**src/rtl/mod53_residue_accumulator.sv**
```systemverilog
// Accumulates per-chunk mod-MODULUS partial residues over a valid/ready stream and
// emits one reduced residue per packet, with beat count and force-termination flag.
module mod53_residue_accumulator #(
    parameter int MODULUS    = 53,
    parameter int WIDTH      = 6,
    parameter int MAX_CHUNKS = 8,
    localparam int CNT_W     = $clog2(MAX_CHUNKS + 1)
) (
    input  logic             clk,
    input  logic             rst_n,
    input  logic             sclr,
    input  logic             in_valid,
    output logic             in_ready,
    input  logic [WIDTH-1:0] in_data,
    input  logic             in_last,
    output logic             out_valid,
    input  logic             out_ready,
    output logic [WIDTH-1:0] out_residue,
    output logic [CNT_W-1:0] out_count,
    output logic             out_err
);

    localparam logic [WIDTH:0] MOD_X    = (WIDTH + 1)'(MODULUS);
    localparam logic [CNT_W-1:0] LAST_IDX = CNT_W'(MAX_CHUNKS - 1);

    typedef enum logic {
        ACC  = 1'b0,
        DONE = 1'b1
    } state_t;

    state_t           state_q, state_d;
    logic [WIDTH-1:0] acc;
    logic [CNT_W-1:0] cnt;
    logic [WIDTH-1:0] r;
    logic [WIDTH:0]   s;
    logic [WIDTH-1:0] sum;
    logic             accept;
    logic             terminate;

    // Single conditional subtract; valid because every input is below 2*MODULUS.
    function automatic logic [WIDTH-1:0] mod_reduce(input logic [WIDTH:0] x);
        logic [WIDTH:0] d;
        d = x - MOD_X;
        return (x >= MOD_X) ? d[WIDTH-1:0] : x[WIDTH-1:0];
    endfunction

    assign in_ready  = (state_q == ACC);
    assign out_valid = (state_q == DONE);

    assign accept    = in_valid & in_ready;
    assign r         = mod_reduce({1'b0, in_data});
    assign s         = {1'b0, acc} + {1'b0, r};
    assign sum       = mod_reduce(s);
    assign terminate = accept & (in_last | (cnt == LAST_IDX));

    always_comb begin
        state_d = state_q;
        case (state_q)
            ACC:     if (terminate) state_d = DONE;
            DONE:    if (out_ready) state_d = ACC;
            default: state_d = ACC;
        endcase
        if (sclr) state_d = ACC;
    end

    always_ff @(posedge clk or negedge rst_n) begin
        if (!rst_n) begin
            state_q <= ACC;
        end else begin
            state_q <= state_d;
        end
    end

    always_ff @(posedge clk or negedge rst_n) begin
        if (!rst_n) begin
            acc         <= '0;
            cnt         <= '0;
            out_residue <= '0;
            out_count   <= '0;
            out_err     <= 1'b0;
        end else if (sclr) begin
            acc     <= '0;
            cnt     <= '0;
            out_err <= 1'b0;
        end else if (accept) begin
            if (terminate) begin
                out_residue <= sum;
                out_count   <= cnt + CNT_W'(1);
                out_err     <= ~in_last;
                acc         <= '0;
                cnt         <= '0;
            end else begin
                acc <= sum;
                cnt <= cnt + CNT_W'(1);
            end
        end
    end

endmodule

```
**config.mk**
```make
export PLATFORM = ihp-sg13g2
export DESIGN_NAME = mod53_residue_accumulator
export DESIGN_NICKNAME = d
export VERILOG_FILES = /design/src/rtl/mod53_residue_accumulator.sv
export SDC_FILE = /design/constraint.sdc
export NUM_CORES = 1
export LEC_CHECK = 0
export ABC_AREA = 1
export BUFFER_PORTS_ARGS = -buffer_cell sg13g2_buf_2
export CAP_MARGIN = 20
export CORE_AREA = 22 22 98 120
export CTS_BUF_LIST = sg13g2_buf_2
export DETAILED_ROUTE_END_ITERATION = 10
export DIE_AREA = 0 0 120 142
export PLACE_DENSITY_LB_ADDON = 0.25
export SKIP_LAST_GASP = 1
export SLEW_MARGIN = 20
export SYNTH_ARGS = -nofsm -noshare
export SYNTH_HDL_FRONTEND = slang
export SYNTH_SLANG_ARGS = --single-unit
```
**constraint.sdc**
```tcl
create_clock -name clk -period 2.2 [get_ports clk]
set_input_delay 0.44 -clock clk [delete_from_list [all_inputs] [get_ports clk]]
set_output_delay 0.44 -clock clk [all_outputs]
set_load 0.02 [all_outputs]
```
**ihp-sg13g2_excerpts/config.mk**
```make
# Some lines of ihp-sg13g2/config.mk
# A value set with ?= is a default, which the design's own settings replace.
export DONT_USE_CELLS += \
sg13g2_lgcp_1 \
sg13g2_sighold \
sg13g2_slgcp_1 \
sg13g2_dfrbp_2
export IO_PLACER_V ?= Metal2
export IO_PLACER_H ?= Metal3
export CORE_MARGIN ?= 17.5
export PLACE_DENSITY ?= 0.65
export MIN_ROUTING_LAYER    ?= Metal2
export MAX_ROUTING_LAYER    ?= Metal5
```
**ihp-sg13g2_excerpts/tech.lef**
```lef
# Some lines of ihp-sg13g2/lef/sg13g2_tech.lef
LAYER Metal1
  TYPE ROUTING ;
  DIRECTION HORIZONTAL ;
  PITCH 0.42 ;
  WIDTH 0.16 ;
END Metal1
LAYER Metal2
  TYPE ROUTING ;
  DIRECTION VERTICAL ;
  PITCH 0.48 ;
  WIDTH 0.20 ;
END Metal2
LAYER Metal3
  TYPE ROUTING ;
  DIRECTION HORIZONTAL ;
  PITCH 0.42 ;
  WIDTH 0.20 ;
END Metal3
LAYER Metal4
  TYPE ROUTING ;
  DIRECTION VERTICAL ;
  PITCH 0.48 ;
  WIDTH 0.20 ;
END Metal4
LAYER Metal5
  TYPE ROUTING ;
  DIRECTION HORIZONTAL ;
  PITCH 0.42 ;
  WIDTH 0.20 ;
END Metal5
# Some lines of ihp-sg13g2/lef/sg13g2_stdcell.lef
SITE CoreSite
  CLASS CORE ;
  SIZE 0.48 BY 3.78 ;
END CoreSite
```
**ihp-sg13g2_excerpts/setRC.tcl**
```tcl
# Some lines of ihp-sg13g2/setRC.tcl
# Resistance in kohm and capacitance in pF, per um of wire. Final timing uses extracted values instead.
set_layer_rc -layer Metal2 -resistance 2.53519E-03 -capacitance 1.69121E-04
set_layer_rc -layer Metal3 -resistance 1.54329E-03 -capacitance 1.82832E-04
set_layer_rc -layer Metal4 -resistance 6.31424E-04 -capacitance 1.66454E-04
set_layer_rc -layer Metal5 -resistance 6.84051E-04 -capacitance 8.57431E-05
set_wire_rc -signal -resistance 2.07259E-03 -capacitance 1.73072E-04
set_wire_rc -clock -resistance 2.48603E-03 -capacitance 1.44812E-04
```
**ihp-sg13g2_excerpts/cells.lib**
```liberty
/* Parts of the Liberty data used for synthesis and timing (excerpt, values as in the source).
   Cells: for some kinds of gate, the type with the most total area after synthesis of the first
   run. It also covers part of the worst setup path after synthesis of the first run. Some of that
   path's arcs have their delay table, with only the index points near the path's slews and loads.
   Of an arc's conditions, only those that set its delay on the path are kept. The other tables are
   samples, cut to their first index points. Everything else is left out. */
/* ihp-sg13g2/lib/sg13g2_stdcell_typ_1p20V_25C.lib */
library (sg13g2_stdcell_typ_1p20V_25C) {
  delay_model : table_lookup;
  capacitive_load_unit (1,pf);
  leakage_power_unit : "1pW";
  time_unit : "1ns";
  voltage_unit : "1V";
  input_threshold_pct_fall : 50;
  input_threshold_pct_rise : 50;
  nom_temperature : 25;
  nom_voltage : 1.2;
  output_threshold_pct_fall : 50;
  output_threshold_pct_rise : 50;
  slew_lower_threshold_pct_fall : 20;
  slew_lower_threshold_pct_rise : 20;
  slew_upper_threshold_pct_fall : 80;
  slew_upper_threshold_pct_rise : 80;
  operating_conditions (sg13g2_stdcell_typ_1p20V_25C) {
    process : 1;
    temperature : 25;
    voltage : 1.2;
  }
  power_lut_template (POWER_7x7ds1) {
    variable_1 : input_transition_time;
    variable_2 : total_output_net_capacitance;
  }
  lu_table_template (TIMING_DELAY_7x7ds1) {
    variable_1 : input_net_transition;
    variable_2 : total_output_net_capacitance;
  }
  power_lut_template (passive_POWER_7x1ds1) {
    variable_1 : input_transition_time;
  }
  cell (sg13g2_a21oi_2) {
    area : 14.5152;
    pin (Y) {
      direction : "output";
      function : "!((A1*A2)+B1)";
      max_capacitance : 0.6;
      timing () {
        related_pin : "A2";
        timing_sense : negative_unate;
        timing_type : combinational;
        cell_fall (TIMING_DELAY_7x7ds1) {
          index_1 ("0.0186, 0.0966");
          index_2 ("0.001, 0.0468");
          values ( \
            "0.0407251, 0.137925", \
            "0.0687005, 0.175312" \
          );
        }
      }
    }
    pin (A1) {
      direction : "input";
      capacitance : 0.00581304;
      rise_capacitance : 0.00575811;
      fall_capacitance : 0.00586796;
    }
    pin (A2) {
      direction : "input";
      capacitance : 0.00608028;
      rise_capacitance : 0.00617136;
      fall_capacitance : 0.0059892;
    }
    pin (B1) {
      direction : "input";
      capacitance : 0.00564011;
      rise_capacitance : 0.00578165;
      fall_capacitance : 0.00549856;
    }
  }
  cell (sg13g2_dfrbpq_1) {
    area : 48.9888;
    cell_leakage_power : 510.516;
    pin (Q) {
      direction : "output";
      function : "IQ";
      max_capacitance : 0.3;
    }
    pin (CLK) {
      direction : "input";
      capacitance : 0.00276968;
      rise_capacitance : 0.00296935;
      fall_capacitance : 0.00253673;
      internal_power () {
        rise_power (passive_POWER_7x1ds1) {
          index_1 ("0.0186, 0.0966");
          values ( \
            "0.0110468, 0.0106605" \
          );
        }
      }
    }
    pin (D) {
      direction : "input";
      capacitance : 0.00141962;
      rise_capacitance : 0.00140953;
      fall_capacitance : 0.00142972;
    }
    pin (RESET_B) {
      direction : "input";
      capacitance : 0.00508666;
      rise_capacitance : 0.00509659;
      fall_capacitance : 0.00507838;
    }
    ff (IQ,IQN) {
      clear : "RESET_B'";
      clocked_on : "CLK";
      next_state : "D";
    }
  }
  cell (sg13g2_inv_1) {
    area : 5.4432;
    cell_leakage_power : 63.0032;
    pin (Y) {
      direction : "output";
      function : "!(A)";
      max_capacitance : 0.3;
    }
    pin (A) {
      direction : "input";
      capacitance : 0.00286745;
      rise_capacitance : 0.0029192;
      fall_capacitance : 0.00281571;
    }
  }
  cell (sg13g2_nand2_1) {
    area : 7.2576;
    cell_leakage_power : 81.2456;
    pin (Y) {
      direction : "output";
      function : "!(A*B)";
      max_capacitance : 0.3;
      internal_power () {
        related_pin : "B";
        rise_power (POWER_7x7ds1) {
          index_1 ("0.0186, 0.0966");
          index_2 ("0.001, 0.0234, 0.039");
          values ( \
            "0.00191815, 0.00206323, 0.00203896", \
            "0.00176814, 0.00192937, 0.00193448" \
          );
        }
      }
    }
    pin (A) {
      direction : "input";
      capacitance : 0.00288593;
      rise_capacitance : 0.00292764;
      fall_capacitance : 0.00284422;
    }
    pin (B) {
      direction : "input";
      capacitance : 0.00297812;
      rise_capacitance : 0.00309603;
      fall_capacitance : 0.0028602;
    }
  }
  cell (sg13g2_nand2_2) {
    area : 10.8864;
    pin (Y) {
      direction : "output";
      function : "!(A*B)";
      max_capacitance : 0.6;
      timing () {
        related_pin : "A";
        timing_sense : negative_unate;
        timing_type : combinational;
        cell_fall (TIMING_DELAY_7x7ds1) {
          index_1 ("0.0186, 0.0966");
          index_2 ("0.001, 0.0468");
          values ( \
            "0.027759, 0.128487", \
            "0.0486642, 0.169885" \
          );
        }
      }
    }
    pin (A) {
      direction : "input";
      capacitance : 0.00559162;
      rise_capacitance : 0.00568422;
      fall_capacitance : 0.00549903;
    }
    pin (B) {
      direction : "input";
      capacitance : 0.00571313;
      rise_capacitance : 0.00595231;
      fall_capacitance : 0.00547395;
    }
  }
  cell (sg13g2_nor2_2) {
    area : 10.8864;
    pin (Y) {
      direction : "output";
      function : "!(A+B)";
      max_capacitance : 0.3;
      timing () {
        related_pin : "A";
        timing_sense : negative_unate;
        timing_type : combinational;
        cell_rise (TIMING_DELAY_7x7ds1) {
          index_1 ("0.0186, 0.0966, 0.174");
          index_2 ("0.001, 0.0234");
          values ( \
            "0.0393946, 0.106203", \
            "0.0627281, 0.136898", \
            "0.0745904, 0.16073" \
          );
        }
      }
    }
    pin (A) {
      direction : "input";
      capacitance : 0.00580332;
      rise_capacitance : 0.0057576;
      fall_capacitance : 0.00584904;
    }
    pin (B) {
      direction : "input";
      capacitance : 0.00560432;
      rise_capacitance : 0.00575112;
      fall_capacitance : 0.00545751;
    }
  }
  cell (sg13g2_nor2b_2) {
    area : 12.7008;
    pin (Y) {
      direction : "output";
      function : "!(A+!B_N)";
      max_capacitance : 0.6;
      timing () {
        related_pin : "A";
        timing_sense : negative_unate;
        timing_type : combinational;
        cell_fall (TIMING_DELAY_7x7ds1) {
          index_1 ("0.0186, 0.0966, 0.174");
          index_2 ("0.001, 0.0468");
          values ( \
            "0.0200522, 0.0762119", \
            "0.0392955, 0.122412", \
            "0.0494213, 0.157155" \
          );
        }
      }
    }
    pin (A) {
      direction : "input";
      capacitance : 0.00567165;
      rise_capacitance : 0.00582798;
      fall_capacitance : 0.00551533;
    }
    pin (B_N) {
      direction : "input";
      capacitance : 0.00268047;
      rise_capacitance : 0.00272502;
      fall_capacitance : 0.00263592;
    }
  }
  cell (sg13g2_o21ai_1) {
    area : 9.072;
    pin (Y) {
      direction : "output";
      function : "!((A1+A2)*B1)";
      max_capacitance : 0.3;
      timing () {
        related_pin : "A2";
        timing_sense : negative_unate;
        timing_type : combinational;
        cell_rise (TIMING_DELAY_7x7ds1) {
          index_1 ("0.0186, 0.0966, 0.174");
          index_2 ("0.001, 0.0234");
          values ( \
            "0.0584838, 0.216364", \
            "0.0878974, 0.251992", \
            "0.108542, 0.286795" \
          );
        }
      }
    }
    pin (A1) {
      direction : "input";
      capacitance : 0.00337155;
      rise_capacitance : 0.00346418;
      fall_capacitance : 0.00327892;
    }
    pin (A2) {
      direction : "input";
      capacitance : 0.0033406;
      rise_capacitance : 0.00352754;
      fall_capacitance : 0.00315366;
    }
    pin (B1) {
      direction : "input";
      capacitance : 0.00320963;
      rise_capacitance : 0.00329962;
      fall_capacitance : 0.00311964;
    }
  }
  cell (sg13g2_xnor2_1) {
    area : 14.5152;
    cell_leakage_power : 194.767;
    pin (Y) {
      direction : "output";
      function : "!(A^B)";
      max_capacitance : 0.3;
      timing () {
        related_pin : "B";
        timing_sense : positive_unate;
        timing_type : combinational;
        when : "A";
        cell_fall (TIMING_DELAY_7x7ds1) {
          index_1 ("0.0186, 0.0966, 0.174, 0.3294");
          index_2 ("0.001, 0.0234, 0.039");
          values ( \
            "0.0719399, 0.16319, 0.226812", \
            "0.103958, 0.197621, 0.261463", \
            "0.124748, 0.219568, 0.283388", \
            "0.154555, 0.252014, 0.315671" \
          );
        }
      }
      timing () {
        related_pin : "B";
        timing_sense : non_unate;
        timing_type : combinational;
        cell_fall (TIMING_DELAY_7x7ds1) {
          index_1 ("0.0186, 0.0966, 0.174");
          index_2 ("0.001, 0.0234");
          values ( \
            "0.0417193, 0.137047", \
            "0.0675306, 0.173567", \
            "0.0833229, 0.204682" \
          );
        }
      }
    }
    pin (A) {
      direction : "input";
      capacitance : 0.00562179;
      rise_capacitance : 0.00565498;
      fall_capacitance : 0.0055886;
    }
    pin (B) {
      direction : "input";
      capacitance : 0.00508831;
      rise_capacitance : 0.00510961;
      fall_capacitance : 0.00506701;
    }
  }
}
```
Use of the excerpt's cells after synthesis of the first run
{"cell_type": "dfrbpq_1", "count": 22, "area_um2": 1077.8}
{"cell_type": "nand2_1", "count": 46, "area_um2": 333.8}
{"cell_type": "xnor2_1", "count": 11, "area_um2": 159.7}
{"cell_type": "nand2_2", "count": 12, "area_um2": 130.6}
{"cell_type": "inv_1", "count": 23, "area_um2": 125.2}
{"cell_type": "o21ai_1", "count": 10, "area_um2": 90.7}
{"cell_type": "nor2_2", "count": 3, "area_um2": 32.7}
{"cell_type": "a21oi_2", "count": 2, "area_um2": 29.0}
{"cell_type": "nor2b_2", "count": 2, "area_um2": 25.4}
{"cell_type": "other types (11)", "count": 46, "area_um2": 450.0}
{"cell_type": "all cells", "count": 177, "area_um2": 2454.9}

Cell delays on the worst setup path before layout of the first run
Ideal clock, no wire load.
{"block": "synth_launch", "path_kind": "input to register", "port_arrival_ns": 0.4400}
{"cell_type": "nor2_2", "pins": "A to Y", "edges": "fall to rise", "in_slew_ns": 0.0000, "load_pF": 0.0088, "cell_delay_ns": 0.0566}
{"cell_type": "nor2b_2", "pins": "A to Y", "edges": "rise to fall", "in_slew_ns": 0.0521, "load_pF": 0.0083, "cell_delay_ns": 0.0392}
{"cell_type": "nand2_2", "pins": "A to Y", "edges": "fall to rise", "in_slew_ns": 0.0304, "load_pF": 0.0090, "cell_delay_ns": 0.0354}
{"cell_type": "nand2_2", "pins": "A to Y", "edges": "rise to fall", "in_slew_ns": 0.0325, "load_pF": 0.0136, "cell_delay_ns": 0.0601}
{"cell_type": "xnor2_1", "pins": "B to Y", "edges": "fall to fall", "in_slew_ns": 0.0541, "load_pF": 0.0105, "cell_delay_ns": 0.1258}
{"cell_type": "nor2_2", "pins": "B to Y", "edges": "fall to rise", "in_slew_ns": 0.0814, "load_pF": 0.0091, "cell_delay_ns": 0.0762}
{"cell_type": "a21oi_2", "pins": "A2 to Y", "edges": "rise to fall", "in_slew_ns": 0.0655, "load_pF": 0.0082, "cell_delay_ns": 0.0738}
{"cell_type": "o21ai_1", "pins": "A2 to Y", "edges": "fall to rise", "in_slew_ns": 0.0514, "load_pF": 0.0080, "cell_delay_ns": 0.1213}
{"cell_type": "xnor2_1", "pins": "B to Y", "edges": "rise to fall", "in_slew_ns": 0.1182, "load_pF": 0.0106, "cell_delay_ns": 0.1194}
{"cell_type": "nand2_2", "pins": "A to Y", "edges": "fall to rise", "in_slew_ns": 0.0867, "load_pF": 0.0089, "cell_delay_ns": 0.0518}
{"cell_type": "nor2b_2", "pins": "B_N to Y", "edges": "rise to rise", "in_slew_ns": 0.0413, "load_pF": 0.0121, "cell_delay_ns": 0.1226}
{"cell_type": "nand3_1", "pins": "A to Y", "edges": "rise to fall", "in_slew_ns": 0.0711, "load_pF": 0.0083, "cell_delay_ns": 0.1083}
{"cell_type": "nand2_2", "pins": "A to Y", "edges": "fall to rise", "in_slew_ns": 0.0990, "load_pF": 0.0287, "cell_delay_ns": 0.0944}
{"cell_type": "nand2_1", "pins": "A to Y", "edges": "rise to fall", "in_slew_ns": 0.0795, "load_pF": 0.0055, "cell_delay_ns": 0.0698}
{"cell_type": "nand2_2", "pins": "A to Y", "edges": "fall to rise", "in_slew_ns": 0.0539, "load_pF": 0.0057, "cell_delay_ns": 0.0367}
{"cell_type": "nand2_2", "pins": "A to Y", "edges": "rise to fall", "in_slew_ns": 0.0286, "load_pF": 0.0057, "cell_delay_ns": 0.0410}
{"cell_type": "nand2_1", "pins": "A to Y", "edges": "fall to rise", "in_slew_ns": 0.0328, "load_pF": 0.0029, "cell_delay_ns": 0.0324}
{"cell_type": "nand2_1", "pins": "A to Y", "edges": "rise to fall", "in_slew_ns": 0.0338, "load_pF": 0.0014, "cell_delay_ns": 0.0365}
{"block": "synth_path_end", "t_arrival_ns": 1.7410, "required_ns": 2.0807, "slack_ns": 0.3397}

==> results.yml, run 1 <==
place:
  place.gp.congestion: 0.505
  dp_hpwl_um: 3520
  post-place-ws_ns: -0.00614
  portBuffers: 24
power:
  internal_power_mw: 0.912
  finalPower_mw: 1.28
  combinationalPowerShare_pct: 32.1
  power_switching_mw: 0.366
  clkPwrFrac_pct: 10.3
  p_seq_share_pct: 57.5
  p_per_area_nw_per_um2: 461
  switching_share_pct: 28.6
  power_leakage_nw: 279
  vdd_drop_max_v: 0.00698
finish:
  seqCellArea_um2: 1080
  num-nets-final: 226
  syn_to_final_growth_pct: 12.9
  multi_input_comb_area_um2: 1240
  n_fill_cell: 494
  diodes: 0
  drive_gt1_share_pct: 24.3
global_routing:
  grt_usage_pct: 3.76
  antenna_found_initial: 0
  grt_pass1_vias: 1199
  gr-total-overflow: 0
  grt_max_degree: 9
  grt_pass1_wl_um: 7020
worst_setup_path:
  arrival_ns: 2.09
  required_ns: 2.28
  r2r_end: "out_residue[2]$_DFFE_PN0P_"
  r2r-start: "acc[1]$_DFFE_PN0P_"
  end_kind: "register"
  worstPathMaxFanout: 7
  cp-start-kind: "primary input"
  worstRegToRegCells: 14
  rrSetupSlack_ns: 0.62
  endpoint: "out_residue[2]$_DFFE_PN0P_"
  startpoint: "in_data[1]"
  crit_type: "primary input to register"
timing:
  drv_fanout: 0
  fin_worst_skew_ns: 0.00715
  drv_slew: 0
  setup_viol: 0
  post-route-period-util_pct: 91.4
  rsz0062_at_grt: "no"
  finalHoldViolCount: 0
  max_freq_ghz: 0.497
  tightest_slew_ns: 0.255
  tns_ns: 0
  fin_crit_ns: 2.01
  slew_headroom_pct: 89.8
  finalWorstSetupSlack_ns: 0.190
clocking:
  numCtsBuffers: 5
  cts_tree: "built"
  cts_max_level: 2
  clkSinkCount: 22
  root_buffer: "buf_2"
  cts_hold_buf: 0
  clkLatencyLatePin_ns: 0.20
  cts_resized: 0
  clk_path_buf_depth: 2
  postCtsSetupBuffers: 0
  path_clk_slew_ns: 0.07
die:
  die_width_um: 120
  die_area_um2: 17000
  num_rows: 25
  core_um2: 7170
  ios: 25
  fp.dieH_um: 142
  initial_utilization_pct: 34.3
  taps: 0
hold_path:
  hold_path.class: "register to register"
synthesis:
  synth_cell_types: 20
  ys_seq_area_share_pct: 43.9
  synth_top_area_cell: "dfrbpq_1"
  synth_top_area_share_pct: 43.9
  synth_area_leaders: "dfrbpq_1 (44%), nand2_1 (14%), nand3_1 (7.4%)"
  yosysWarnings: 1
  synth_area_um2: 2450
  ys_seq_elements: 22
  synth.net_count: 189
  avgSynthCellArea_um2: 13.9
  syn-instance-count: 177
flow_run:
  maxCapViolations: 0
routing:
  vias_per_cell: 5.16
  dr.pass1.iters: 4
  highest_layer: "Metal4"
  metal3WireLength_um: 1770
  vias: 1105
  totalWireLength_um: 4250
  drtAntennaViolNets: 0
  drcViolationCount: 0
  metal2Wirelength_um: 2410
  routed-wl-metal4_um: 70
  wl_per_cell_um: 19.9
  drt-initial-drc-count: 62
run_status:
  outcome: "complete, no violations"
==> state kept, by name, indices dropped and copies added (netlist names) <==
| signal | flops |
|---|---|
| out_residue | 6 |
| cnt | 4 |
| acc | 6 |
| out_count | 4 |
| out_err | 1 |
| out_valid | 1 |
==> how the worst min path moves through the flow <==
| stage | start | endpoint | slack (ns) | cells past startpoint |
|---|---|---|---|---|
| floorplan | acc[1]$_DFFE_PN0P_ | acc[1]$_DFFE_PN0P_ | 0.27 | 2 |
| global placement | out_err$_DFFE_PN0P_ | out_err$_DFFE_PN0P_ | 0.28 | 2 |
| detailed placement | out_err$_DFFE_PN0P_ | out_err$_DFFE_PN0P_ | 0.28 | 2 |
| CTS | out_err$_DFFE_PN0P_ | out_err$_DFFE_PN0P_ | 0.31 | 2 |
| global route | out_err$_DFFE_PN0P_ | out_err$_DFFE_PN0P_ | 0.32 | 2 |
| finish | out_err$_DFFE_PN0P_ | out_err$_DFFE_PN0P_ | 0.30 | 2 |
==> placed cells by master (no fill, tap or decap), drive strengths merged <==
cell     n
xor2     2
xnor2   11
or2      1
a21oi    5
inv     26
nor2b    4
nand2   58
nand2b   4
dfrbpq  22
mux2     3
nand3   20
buf     36
o21ai   10
nor2    12
==> through the flow <==
| stage | hold WS, ns | cells | instance area, um2 | util [%] |
|---|---|---|---|---|
| final | 0.304 | 214 | 2770 | 38.7 |
| after CTS | 0.305 | 214 | 2770 | 38.7 |
| after detailed placement | 0.285 | 207 | 2710 | 37.9 |
| after global routing | 0.322 | 214 | 2770 | 38.7 |
| after floorplan | 0.271 | 177 | 2450 | - |
| after global placement | 0.283 | 207 | 2710 | 37.9 |
==> synthesized netlist by cell type <==
| cell type | number |
|---|---|
| nand2_1 | 46 |
| inv_1 | 23 |
| dfrbpq_1 | 22 |
| nand3_1 | 20 |
| nand2_2 | 12 |
| xnor2_1 | 11 |
| o21ai_1 | 10 |
| nor2_1 | 9 |
| a21oi_1 | 3 |
| mux2_1 | 3 |
| nor2_2 | 3 |
| a21oi_2 | 2 |
| nand2b_1 | 2 |
| nand2b_2 | 2 |
| nor2b_1 | 2 |
| nor2b_2 | 2 |
| xor2_1 | 2 |
| buf_2 | 1 |
| inv_2 | 1 |
| or2_2 | 1 |
==> worst max-delay path: stages <==
cell      delay, ns
buf_2          0.07
nor2_2         0.08
nor2b_2        0.05
nand2_2        0.04
nand2_2        0.07
xnor2_1        0.14
nor2_2         0.09
a21oi_2        0.08
o21ai_1        0.14
xnor2_1        0.14
nand2_2        0.06
nor2b_2        0.14
nand3_1        0.13
nand2_2        0.10
buf_1          0.11
nand2_1        0.06
nand2b_2       0.04
nand3_1        0.07
nand2_1        0.05
==> final cells by class <==
type	instances	area share (%)
Multi-Input combinational cell	130	44.6
Sequential cell	22	38.9
Timing Repair Buffer	31	9.69
Inverter	24	4.78
Clock buffer	5	1.64
Clock inverter	2	0.393
==> metal layers <==
layer	vias up	GRT usage (%)
Metal5	-	0
Metal4	0	0
Metal3	12	5.52
Metal2	449	10.1
Metal1	644	-
==> power groups by stage <==
stage | clock network (mW) | logic [mW] | registers [mW]
3_5_place_dp | 0 | 0.414 | 0.751
3_3_place_gp | 0 | 0.413 | 0.748
4_1_cts | 0.138 | 0.419 | 0.738
6_report | 0.132 | 0.411 | 0.735
2_1_floorplan | 0 | 0.246 | 0.779
5_1_grt | 0.153 | 0.460 | 0.746
==> cell families after synthesis <==
logic type	synth area share [%]
compound gates	5.99
xor+xnor	7.69
buf+inv	5.76
simple gates	34.4
mux	2.22
flops	43.9
No activity file was read; power rests on OpenSTA's default activity.
==> inputs of run 2 (changes only) <==
CORE_AREA = 20 20 96 118   (was 22 22 98 120)
DIE_AREA = 0 0 116 138   (was 0 0 120 142)
GPL_TIMING_DRIVEN = 0   (was unset)
==> results.yml, run 2 (same netlist as run 1, synthesis figures left out) <==
timing:
  slew_headroom_pct: 89.1
  finalHoldViolCount: 0
  rsz0062_at_grt: "no"
  post-route-period-util_pct: 92.7
  fin_worst_skew_ns: 0.00786
  fin_crit_ns: 2.04
  max_freq_ghz: 0.490
  drv_fanout: 0
  finalWorstSetupSlack_ns: 0.160
  drv_slew: 0
  tns_ns: 0
  tightest_slew_ns: 0.273
  setup_viol: 0
worst_setup_path:
  crit_type: "primary input to register"
  startpoint: "in_data[1]"
  end_kind: "register"
  r2r-start: "acc[1]$_DFFE_PN0P_"
  arrival_ns: 2.14
  required_ns: 2.30
  cp-start-kind: "primary input"
  worstPathMaxFanout: 8
routing:
  totalWireLength_um: 4320
  drtAntennaViolNets: 0
  wl_per_cell_um: 20.0
  dr.pass1.iters: 4
  vias: 1137
  vias_per_cell: 5.26
  drcViolationCount: 0
  metal2Wirelength_um: 2430
  drt-initial-drc-count: 49
  routed-wl-metal4_um: 0
  metal3WireLength_um: 1900
clocking:
  clkLatencyLatePin_ns: 0.21
  path_clk_slew_ns: 0.07
  cts_tree: "built"
  root_buffer: "buf_2"
  clk_path_buf_depth: 2
  cts_max_level: 2
  numCtsBuffers: 5
  clkSinkCount: 22
  cts_hold_buf: 0
finish:
  multi_input_comb_area_um2: 1240
  layout_commonest_cell: "nand2_1"
  stdcell_area_um2: 2790
  drive_gt1_share_pct: 25.0
  utilization_pct: 38.9
  final_cell_mix: "nand2_1 (46), buf_2 (31), inv_1 (25), dfrbpq_1 (22), nand3_1 (20)"
  diodes: 0
  largestRegisters: "acc: 6 flops, out_residue: 6 flops"
  seqCellArea_um2: 1080
  syn_to_final_growth_pct: 13.6
  num-nets-final: 228
  n_fill_cell: 482
power:
  p_per_area_nw_per_um2: 461
  power_leakage_nw: 282
  internal_power_mw: 0.913
  vdd_drop_max_v: 0.00369
  power_switching_mw: 0.373
  combinationalPowerShare_pct: 31.9
  p_seq_share_pct: 57.2
  switching_share_pct: 29.0
  clkPwrFrac_pct: 10.9
  finalPower_mw: 1.29
die:
  ios: 25
  initial_utilization_pct: 34.3
  die_width_um: 116
  num_rows: 25
  die_area_um2: 16000
  core_um2: 7170
  taps: 0
  fp.dieH_um: 138
place:
  place.gp.congestion: 0.502
  post-place-ws_ns: -0.128
  dpl_cell_area_um2: 2720
  dp_hpwl_um: 3390
  portBuffers: 24
run_status:
  outcome: "complete, no violations"
global_routing:
  grt_usage_pct: 3.85
  antenna_found_initial: 0
  grt_pass1_vias: 1180
  grt_max_degree: 9
  grt_pass1_wl_um: 6840
  gr-total-overflow: 0
hold_path:
  hold_path.class: "register to register"
  min_from: "acc[1]$_DFFE_PN0P_"
flow_run:
  maxCapViolations: 0
-- run 2: changes by cell type in the layout (fill, tap and decap cells not counted), sizes merged --
cell  previous run  this run
buf             36        38
-- run 2: routing by layer --
| metal | global-route usage [%] | part of all wire, % | vias up |
|---|---|---|---|
| Metal3 | 6.25 | 44 | 0 |
| Metal5 | 0 | 0 | - |
| Metal2 | 9.54 | 56 | 492 |
| Metal4 | 0 | 0 | 0 |
| Metal1 | - | - | 645 |
-- run 2: per-stage QoR --
stage	hold slack, ns	cells
global route	0.325	216
floorplan	0.271	177
CTS	0.305	214
global placement	0.282	201
detailed placement	0.286	207
finish	0.303	216
-- run 2: power by group through the flow --
stage	clock, mW	sequential (mW)	combinational (mW)
floorplan	0	0.779	0.246
global placement	0	0.745	0.400
detailed placement	0	0.748	0.408
CTS	0.144	0.737	0.411
global route	0.157	0.745	0.459
finish	0.141	0.736	0.410
-- run 2: repair_timing --
action / 4_1_cts / 5_1_grt
gates resized for setup: 0 / 1
setup buffers: 0 / 2
endpoints found under the setup margin: 0 / 10
-- run 2: path summary, 6_finish.rpt --
path,to,slack (ns),cells past startpoint
max in group asynchronous,out_residue[4]$_DFFE_PN0P_,1.35,3
worst max register to register,out_residue[4]$_DFFE_PN0P_,0.59,14
worst max-delay path,out_residue[4]$_DFFE_PN0P_,0.16,19
min in group asynchronous,out_residue[3]$_DFFE_PN0P_,0.53,2
worst min-delay path,acc[1]$_DFFE_PN0P_,0.30,2
worst min register to register,acc[1]$_DFFE_PN0P_,0.30,2
-- run 2: critical path, cell delays in order --
cell and delay, ns:
buf_2 0.07, nor2_2 0.08, nor2b_2 0.05, nand2_2 0.04, nand2_2 0.08, xnor2_1 0.14
nor2_2 0.09, a21oi_2 0.08, o21ai_1 0.14, xnor2_1 0.15, nand2_2 0.06, nor2b_2 0.14
nand3_1 0.13, nand2_2 0.07, buf_2 0.13, nand2_1 0.06, nand2_1 0.05, nand3_1 0.08
nand2_1 0.05
-- run 2: cell type report --
| type | count | share of cell area (%) |
|---|---|---|
| Sequential cell | 22 | 38.6 |
| Inverter | 24 | 4.75 |
| Clock buffer | 5 | 1.63 |
| Clock inverter | 2 | 0.390 |
| Timing Repair Buffer | 32 | 9.95 |
| Multi-Input combinational cell | 130 | 44.3 |
| Buffer | 1 | 0.325 |
==> inputs of run 3 (changes only) <==
clock period = 2.34 ns   (was 2.2 ns; I/O delays follow)
==> results.yml, run 3 (same netlist as run 1, synthesis figures left out) <==
timing:
  max_freq_ghz: 0.470
  fin_crit_ns: 2.13
  finalWorstSetupSlack_ns: 0.212
  drv_slew: 0
  drv_fanout: 0
  setup_viol: 0
  tightest_slew_ns: 0.284
  whs_ns: 0.302
  slew_headroom_pct: 88.7
  rsz0062_at_grt: "no"
  post-route-period-util_pct: 91.0
  fin_worst_skew_ns: 0.00773
  finalHoldViolCount: 0
place:
  dp_hpwl_um: 3390
  portBuffers: 24
  post-place-ws_ns: -0.0162
  dpl_cell_area_um2: 2720
  place.gp.congestion: 0.502
die:
  num_rows: 25
  ios: 25
  initial_utilization_pct: 34.3
  die_width_um: 116
  taps: 0
  fp.dieH_um: 138
  core_um2: 7170
  die_area_um2: 16000
clocking:
  clkLatencyLatePin_ns: 0.21
  numCtsBuffers: 5
  cts_hold_buf: 0
  postCtsSetupBuffers: 0
  cts_resized: 0
  root_buffer: "buf_2"
  clkSinkCount: 22
  clk_path_buf_depth: 2
  cts_tree: "built"
  path_clk_slew_ns: 0.07
  cts_max_level: 2
routing:
  metal2Wirelength_um: 2370
  wl_per_cell_um: 19.9
  vias_per_cell: 5.29
  routed-wl-metal4_um: 12
  drt-initial-drc-count: 41
  vias: 1133
  totalWireLength_um: 4250
  dr.pass1.iters: 4
  metal3WireLength_um: 1870
  drcViolationCount: 0
  drtAntennaViolNets: 0
finish:
  num-nets-final: 226
  largestRegisters: "acc: 6 flops, out_residue: 6 flops"
  diodes: 0
  layout_commonest_cell: "nand2_1"
  stdcell_area_um2: 2770
  syn_to_final_growth_pct: 12.9
  drive_gt1_share_pct: 24.8
  final_cell_mix: "nand2_1 (46), buf_2 (30), inv_1 (25), dfrbpq_1 (22), nand3_1 (20)"
global_routing:
  grt_pass1_vias: 1180
  grt_pass1_wl_um: 6840
  antenna_found_initial: 0
  grt_max_degree: 9
  grt_usage_pct: 3.85
  gr-total-overflow: 0
hold_path:
  hold_path.class: "register to register"
power:
  finalPower_mw: 1.20
  internal_power_mw: 0.854
  clkPwrFrac_pct: 10.9
  switching_share_pct: 28.9
  power_leakage_nw: 283
  power_switching_mw: 0.348
  p_seq_share_pct: 57.5
  vdd_drop_max_v: 0.00346
  combinationalPowerShare_pct: 31.6
  p_per_area_nw_per_um2: 434
flow_run:
  maxCapViolations: 0
worst_setup_path:
  required_ns: 2.44
  cp-start-kind: "primary input"
  arrival_ns: 2.22
  worstPathMaxFanout: 8
  end_kind: "register"
  crit_type: "primary input to register"
run_status:
  outcome: "complete, no violations"
-- run 3: cell types whose count changed in the layout (fill, tap and decap cells not counted) --
| cell | before | now |
|---|---|---|
| buf_2 | 31 | 30 |
| buf_1 | 7 | 6 |
-- run 3: worst max-delay path, cell delays in order --
cell and delay, ns:
buf_2 0.07, nor2_2 0.08, nor2b_2 0.05, nand2_2 0.04, nand2_2 0.08, xnor2_1 0.15
nor2_2 0.09, a21oi_2 0.08, o21ai_1 0.13, xnor2_1 0.15, nand2_2 0.07, nor2b_2 0.14
nand3_1 0.12, nand2_2 0.07, buf_1 0.17, nand2_1 0.09, nand2_2 0.04, nand2_2 0.05
nand2_1 0.04, nand2_1 0.05
-- run 3: layout make-up --
type	instances	area [um2]
buffer	1	9.07
clock buffer	5	45.4
clock inverter	2	10.9
fill	479	4390
inverter	24	132
multi-input combinational	130	1240
sequential	22	1080
timing repair buffer	30	261
-- run 3: path summary, 6_finish.rpt --
path                                              end  slack (ns)  cells past startpoint          startpoint
setup reg to reg           out_residue[1]$_DFFE_PN0P_        0.68                     15  acc[1]$_DFFE_PN0P_
hold / removal                     acc[1]$_DFFE_PN0P_        0.30                      2  acc[1]$_DFFE_PN0P_
max in group asynchronous  out_residue[4]$_DFFE_PN0P_        1.45                      3               rst_n
hold reg to reg                    acc[1]$_DFFE_PN0P_        0.30                      2  acc[1]$_DFFE_PN0P_
setup / recovery           out_residue[1]$_DFFE_PN0P_        0.21                     20          in_data[1]
min in group asynchronous  out_residue[3]$_DFFE_PN0P_        0.57                      2               rst_n
-- run 3: stage by stage --
step                std cells  utilization, %  setup TNS [ns]
finish                    214            38.7               0
global route              214            38.7               0
CTS                       214            38.7               0
detailed placement        207            37.9         -0.0302
global placement          201            37.3               0
floorplan                 177               -               0
-- run 3: power groups by stage --
stage / clock network, mW / registers (mW) / logic [mW]
3_5_place_dp: 0 / 0.704 / 0.384
3_3_place_gp: 0 / 0.700 / 0.376
5_1_grt: 0.148 / 0.700 / 0.425
6_report: 0.132 / 0.691 / 0.380
4_1_cts: 0.135 / 0.693 / 0.387
2_1_floorplan: 0 / 0.733 / 0.232
-- run 3: metal layers --
metal	part of all wire, %	vias to the layer above	GRT usage [%]
Metal1	-	640	-
Metal3	44	6	6.25
Metal2	56	487	9.54
Metal5	0	-	0
Metal4	0.28	0	0
